`src/rtl/scfifo_wr_arbiter.sv`:
```
// Round-robin write arbiter sharing one scfifo write port between NUM_REQ producers.
// Define SCFIFO_ARB_BURST_EN to allow up to MAX_BURST words per grant; otherwise one word per grant.
module scfifo_wr_arbiter #(
  parameter int WIDTH     = 20,
  parameter int NUM_REQ   = 4,
  parameter int LOG_DEPTH = 5,
  parameter int NUM_WORDS = 2**LOG_DEPTH,
  parameter int MAX_BURST = 8
) (
  input  logic                     clock,
  input  logic                     aclr_n,
  input  logic [NUM_REQ-1:0]       req_valid,
  input  logic [NUM_REQ*WIDTH-1:0] req_data,
  output logic [NUM_REQ-1:0]       req_ready,
  input  logic                     fifo_full,
  input  logic [LOG_DEPTH-1:0]     fifo_usedw,
  output logic                     fifo_wrreq,
  output logic [WIDTH-1:0]         fifo_data,
  output logic [NUM_REQ-1:0]       grant,
  output logic                     busy
);

  localparam int PW = (NUM_REQ > 1) ? $clog2(NUM_REQ) : 1;
  localparam int OW = LOG_DEPTH + 1;

  typedef enum logic {
    S_IDLE  = 1'b0,
    S_BURST = 1'b1
  } state_t;

  state_t             state_q, state_d;
  logic [NUM_REQ-1:0] grant_q, grant_d;
  logic [PW-1:0]      ptr_q, ptr_d;
  logic               wrreq_q, wrreq_d;
  logic [WIDTH-1:0]   data_q, data_d;

  // The registered write still in flight is counted as occupied.
  logic [OW-1:0] occ;
  logic [OW-1:0] used_tot;
  logic          space_ok;

  assign occ      = fifo_full ? OW'(NUM_WORDS) : {1'b0, fifo_usedw};
  assign used_tot = occ + OW'(wrreq_q);
  assign space_ok = (used_tot < OW'(NUM_WORDS));

  // Round-robin pick: lowest valid index at or above ptr, else lowest valid overall.
  logic [NUM_REQ-1:0] hi_oh, lo_oh, sel_oh;
  logic               found_hi, found_lo;

  always_comb begin
    hi_oh    = '0;
    lo_oh    = '0;
    found_hi = 1'b0;
    found_lo = 1'b0;
    for (int i = 0; i < NUM_REQ; i++) begin
      if (req_valid[i] && !found_lo) begin
        lo_oh[i] = 1'b1;
        found_lo = 1'b1;
      end
      if (req_valid[i] && (i >= int'(ptr_q)) && !found_hi) begin
        hi_oh[i] = 1'b1;
        found_hi = 1'b1;
      end
    end
    sel_oh = found_hi ? hi_oh : lo_oh;
  end

  logic             g_valid;
  logic [WIDTH-1:0] g_data;
  logic [PW-1:0]    g_next_ptr;
  logic             accept;
  logic             last_word;

  always_comb begin
    g_valid    = 1'b0;
    g_data     = '0;
    g_next_ptr = '0;
    for (int i = 0; i < NUM_REQ; i++) begin
      if (grant_q[i]) begin
        g_valid    = req_valid[i];
        g_data     = req_data[i*WIDTH +: WIDTH];
        g_next_ptr = (i == NUM_REQ - 1) ? '0 : PW'(i + 1);
      end
    end
  end

  assign accept = (state_q == S_BURST) && g_valid && space_ok;

`ifdef SCFIFO_ARB_BURST_EN
  localparam int CW = (MAX_BURST > 1) ? $clog2(MAX_BURST) : 1;
  logic [CW-1:0] cnt_q, cnt_d;

  assign last_word = (cnt_q == CW'(MAX_BURST - 1));

  always_comb begin
    cnt_d = cnt_q;
    if (state_q == S_IDLE) begin
      cnt_d = '0;
    end else if (accept) begin
      cnt_d = cnt_q + CW'(1);
    end
  end

  always_ff @(posedge clock or negedge aclr_n) begin
    if (!aclr_n) begin
      cnt_q <= '0;
    end else begin
      cnt_q <= cnt_d;
    end
  end
`else
  // Every legal MAX_BURST collapses to a single word per grant here.
  assign last_word = (MAX_BURST > 0);
`endif

  always_comb begin
    state_d   = state_q;
    grant_d   = grant_q;
    ptr_d     = ptr_q;
    wrreq_d   = 1'b0;
    data_d    = data_q;
    req_ready = '0;
    if (state_q == S_IDLE) begin
      if (|req_valid) begin
        grant_d = sel_oh;
        state_d = S_BURST;
      end
    end else begin
      req_ready = space_ok ? grant_q : '0;
      wrreq_d   = accept;
      if (accept) begin
        data_d = g_data;
      end
      if ((accept && last_word) || !g_valid) begin
        state_d = S_IDLE;
        grant_d = '0;
        ptr_d   = g_next_ptr;
      end
    end
  end

  always_ff @(posedge clock or negedge aclr_n) begin
    if (!aclr_n) begin
      state_q <= S_IDLE;
      grant_q <= '0;
      ptr_q   <= '0;
      wrreq_q <= 1'b0;
      data_q  <= '0;
    end else begin
      state_q <= state_d;
      grant_q <= grant_d;
      ptr_q   <= ptr_d;
      wrreq_q <= wrreq_d;
      data_q  <= data_d;
    end
  end

  assign fifo_wrreq = wrreq_q;
  assign fifo_data  = data_q;
  assign grant      = grant_q;
  assign busy       = (state_q == S_BURST);

endmodule
```
`config.mk`:
```
export PLATFORM = asap7
export DESIGN_NAME = scfifo_wr_arbiter
export DESIGN_NICKNAME = d
export VERILOG_FILES = /design/src/rtl/scfifo_wr_arbiter.sv
export SDC_FILE = /design/constraint.sdc
export NUM_CORES = 1
export LEC_CHECK = 0
export ABC_AREA = 1
export BUFFER_PORTS_ARGS = -buffer_cell BUFx2_ASAP7_75t_R
export CAP_MARGIN = 20
export CORE_UTILIZATION = 46
export CORNER = BC
export CTS_BUF_LIST = BUFx4_ASAP7_75t_R
export DETAILED_ROUTE_END_ITERATION = 12
export PLACE_DENSITY = 0.81
export SLEW_MARGIN = 20
export SYNTH_ARGS = -nofsm -noshare
export SYNTH_HDL_FRONTEND = slang
export SYNTH_SLANG_ARGS = --single-unit
```
`constraint.sdc`:
```
# times in ps, capacitances in fF
create_clock -name clock -period 170 [get_ports clock]
set_input_delay 8.5 -clock clock [delete_from_list [all_inputs] [get_ports clock]]
set_output_delay 8.5 -clock clock [all_outputs]
set_load 2 [all_outputs]
```
Word-level counts from Yosys, hierarchy flattened
Cells that the tools add are included.
{ "classes": {"order_cmp": 4, "n_mux": 36, "reduce_logical": 24, "shifts": 0, "eq_ne": 1, "multipliers": 0, "div_mod_pow": 0, "n_bitwise": 0, "n_addsub": 1} }
{ "op_table": {"columns": ["operator", "count"], "rows": [
  ["two-way mux 20 bit", 4],
  ["two-way mux 4 bit", 6],
  ["two-way mux 1 bit", 22],
  ["logical AND 1 bit", 11],
  ["logical NOT 1 bit", 7],
  ["adder 6 x 1 -> 6 bit", 1],
  ["< comparator 6 bit (second input constant)", 1],
  ["two-way mux 2 bit", 3],
  ["two-way mux 6 bit", 1],
  ["AND reduction 2 bit", 3],
  [">= comparator 1 x 2 -> 1 bit (first input constant)", 2],
  ["OR reduction 4 bit", 1],
  [">= comparator 2 bit (first input constant)", 1],
  ["!= test 2 x 1 -> 1 bit (second input constant)", 1],
  ["nonzero test 2 bit", 1],
  ["logical OR 1 bit", 1]
]} }
{ "word_totals": {"ramBits": 0, "latch_bits": 0, "mem_count": 0, "regBits": 28, "elab_cells": 71, "romBits": 0} }

Depth between registers and ports, before layout
{ "logic_depth": {"depth_word": 15, "mapped_depth": 9, "depth_no_buf": 8} }

Worst setup path after synthesis
Ideal clock, no wire load.
{ "synth_timing": {"kind": "register to register", "startpoint": "register grant_q[0] (netlist: grant[0])", "endpoint": "register data_q[19] (netlist: fifo_data[19])", "period_less_slack_ps": 175.1, "required_ps": 154.8, "slack_ps": -5.1, "arrival_time_ps": 159.9, "path_stages_with_launch": 10, "setup_time_ps": 15.2, "path_cell_list": "DFFASRHQNx1 -> INVx2 -> NAND2x2 -> NOR2x1 -> OAI21x1 -> NAND2x2 -> NAND2x2 -> BUFx12f -> NAND2x2 -> OAI21x1"} }
{ "synth_via": {"elab_chain_len": 7, "word_cells_on_any_way": 11, "cone_classes": "mux (8); reduce/logical (3)"} }
{ "synth_lines": {"columns": ["item", "line_no", "text"], "rows": [
  ["start: declaration", "32", "logic [NUM_REQ-1:0] grant_q, grant_d;"],
  ["start signal: assignment", "151", "grant_q <= grant_d;"],
  ["two-way mux 1 bit (4 in a row)", "79", "if (grant_q[i]) begin"],
  ["logical AND 1 bit (2 in a row)", "87", "assign accept = (state_q == S_BURST) && g_valid && space_ok;"],
  ["AND reduction 2 bit (no source line)", null, null],
  ["end signal: assignment", "154", "data_q <= data_d;"],
  ["end: declaration", "35", "logic [WIDTH-1:0] data_q, data_d;"]
]} }
Several ways; a longest one is shown, not always the timed one.
A chain may end at the register's enable or synchronous reset.

Worst setup path after layout
{ "layout_timing": {"startpoint": "register grant_q[1] (netlist: grant[1])", "endpoint": "register data_q[15] (netlist: fifo_data[15])"} }
{ "layout_via": {"elab_chain_len": 6, "word_cells_on_any_way": 9, "cone_classes": "mux (6); reduce/logical (3)"} }
{ "layout_lines": {"columns": ["item", "line_no"], "rows": [
  ["two-way mux 1 bit (3 in a row)", "79"],
  ["logical AND 1 bit (2 in a row)", "87"],
  ["AND reduction 2 bit (no source line)", null]
]} }
Several ways; a longest one is shown, not always the timed one.

==> impl_metrics.toml <==
[timing]
skew_ps = 2.690
fin_crit_ps = 187.1
fin_tns_setup_ps = -325.4
hold_violations = 4
tightest_slew_ps = 92.32
slew_viol_final = 0
finalWorstSetupSlack_ps = -17.12
holdWs_ps = -1.242
clock.fmax_mhz = 5344
period_share = 1.101
maxSlewHeadroom = 0.7115
setup_viol = 32
rsz0062_at_grt = "yes"

[floorplanning]
core_um2 = 75.12
num_rows = 32
die-area_um2 = 115.2
ioPinCount = 122
initial_utilization = 0.4672
fp.dieH_um = 10.73
die_w_um = 10.73

[routing]
avgViaCountPerCell = 6.107
via_count = 3432
routed_wl_um = 974
drc_errors = 0
wl_per_cell_um = 1.733
postRouteAntennaNets = 0
dr.pass1.iters = 2
drtIter0Drc = 48

[pwr]
p_int_w = 0.001433
seqPwrFrac = 0.174
vdd_drop_max_v = 0.01362
switchingPower_w = 0.001164
p_leak_nw = 32.96
clockPowerShare = 0.048
swShare = 0.4482
powerDensity_nw_per_um2 = 48580
power_frac_comb = 0.778

[global_route]
grtUsageTotal = 0.1043
grt_pass1_wl_um = 1517
grt_pass1_vias = 3493
grt_max_degree = 29
gr-total-overflow = 0

[place]
postPlaceCellArea_um2 = 47.85
globalplace.congestion = 0.5532
io_buffers = 121
dp_hpwl_um = 742.3

[hold_path]
hold_path.class = "in -> async"

[synth]
synthTopCellsByArea = "DFFASRHQNx1, OA21x2, OAI21x1"
netlist_instances = 278
ys_seq_area_frac = 0.3025
synth.yosys.warnings = 1
synthFlopType = "DFFASRHQNx1"
synth-seq-cells = 28
avgSynthCellArea_um2 = 0.1262
syn_area_um2 = 35.09
yosys.area.top_type_share = 0.3025
ys_types = 23
yosys.area.top_type = "DFFASRHQNx1"
synth-async-reset-ratio = 1.000

[clock_network]
cts-htree-levels = 1
cts_buffer_depth = 2
clock_sinks = 28
cts_made_buffers = 3
cts_tree = "built"
ctsRootBufferMaster = "BUFx4"
clk_pin_slew_ps = 23
clock_latency_ps = 42

[worst_setup_path]
crit_required_ps = 199
cp-end-kind = "register"
crit_fanout = 8
critical_path_class = "reg -> reg"
worstSetupStartpointType = "register"
crit_arrival_ps = 216

[cells_and_area]
multiInputGateArea_um2 = 20.75
fillers = 399
final_cell_area_um2 = 53.46
regArea_um2 = 10.61
final_nets = 591
areaGrowthSynthToFinish_pct = 52.35
drive_above_1_share = 0.5964
num_antenna_cells = 0

[run_status]
violations = "hold timing, setup timing"
outcome = "complete, but fails checks"

[flow_run]
maxCapViolCount = 0
[metal layers]
layer | vias up | GRT usage | wire length (um)
M7 | - | 0 | 0
M5 | 2 | 0.06299 | 103
M1 | 1339 | - | -
M3 | 279 | 0.2109 | 468
M2 | 1709 | 0.2079 | 280
M4 | 101 | 0.03121 | 121
M6 | 2 | 0 | 0
[synthesized netlist by cell type, types with 2 or more instances]
| master | instances |
|---|---|
| OA21x2 | 43 |
| INVx2 | 3 |
| OAI21x1 | 33 |
| NAND2x2 | 22 |
| BUFx2 | 15 |
| BUFx12f | 2 |
| NAND2x1 | 9 |
| NOR2x1 | 6 |
| OR4x1 | 3 |
| DFFASRHQNx1 | 28 |
| BUFx4f | 2 |
| AOI21x1 | 24 |
| AND3x1 | 20 |
| BUFx6f | 2 |
| INVx1 | 32 |
| AND2x2 | 7 |
| AO21x1 | 21 |
[sequential cells by signal (all words and copies together), names as in the netlist]
name and cells:
grant 4, fifo_data 20, busy 1, fifo_wrreq 1, ptr_q 2
[critical path, stage by stage, from the launching register on]
cell and delay (ps):
DFFASRHQNx1 46, BUFx3 19, NAND2x2 9, NOR2x1 10, OAI21x1 17, NAND2x2 10, NAND2x2 20, BUFx6f 24
NAND2x2 8, OAI21x1 6
[cells by family (layout without fill, tap and decap cells)]
group	count (synthesis)	after routing	share of synthesized area
compound gates	123	123	0.3760
simple gates	69	69	0.2119
buf+inv	57	250	0.1084
flops	28	28	0.3025
other cells	1	28	0.001246
[path summary, 6_finish.rpt]
path	slack, ps	cells after the start	from	to
setup / recovery	-17	9	grant[1]	fifo_data[15]
hold / removal	-1	3	aclr_n	fifo_data[8]
setup reg to reg	-17	9	grant[1]	fifo_data[15]
hold reg to reg	48	3	fifo_data[4]	fifo_data[4]
max in group asynchronous	150	3	aclr_n	fifo_data[13]
min in group clock	1	5	req_data[47]	fifo_data[7]
[power by group through the flow]
stage	Sequential [W]	Clock (W)	Combinational (W)
after floorplan	0.000449	0	0.00148
after global placement	0.000463	0	0.00183
after detailed placement	0.000465	0	0.00185
after CTS	0.000452	0.000124	0.00196
after global routing	0.000458	0.000129	0.00210
final	0.000453	0.000124	0.00202
[cell usage in the layout, fill, tap and decap left out, drive strengths merged]
| cell type | instances |
|---|---|
| NAND2 | 31 |
| NOR2 | 6 |
| AO21 | 21 |
| BUF | 214 |
| AND2 | 7 |
| AOI21 | 24 |
| NOR3 | 1 |
| OAI21 | 33 |
| OR4 | 3 |
| TIEHI | 28 |
| OR2 | 1 |
| OA21 | 43 |
| OAI22 | 1 |
| AND3 | 20 |
| DFFASRHQN | 28 |
| INV | 36 |
| AOI211 | 1 |
[stage by stage]
step / cells / power, W / setup slack [ps] / utilization / hold slack, ps
2_1_floorplan: 305 / 0.001932 / -4.965 / - / -8.404
3_3_place_gp: 497 / 0.002289 / -5.591 / 0.6370 / 25.08
3_5_place_dp: 497 / 0.002311 / -8.617 / 0.6370 / 24.86
4_1_cts: 558 / 0.002534 / -11.43 / 0.7038 / 0.5256
5_1_grt: 562 / 0.002689 / -20.64 / 0.7118 / 2.091
6_report: 562 / 0.002597 / -17.12 / 0.7118 / -1.242
[final cells by class]
type,count,share of cell area
clock buffer,3,0.005727
inverter,35,0.03191
timing repair buffer,211,0.3169
tie,28,0.02291
tap,64,0.03491
clock inverter,1,0.001091
multi-input combinational,192,0.3881
sequential,28,0.1985
[repair_timing]
action | in CTS | in global routing
setup endpoints to repair | 32 | 36
pin swaps | 10 | 9
endpoints found under the hold margin | 52 | 0
gates resized for setup | 16 | 9
cloned | 2 | 1
hold buffers | 48 | 0
setup buffers | 8 | 4
No activity file was read; power rests on OpenSTA's default activity.
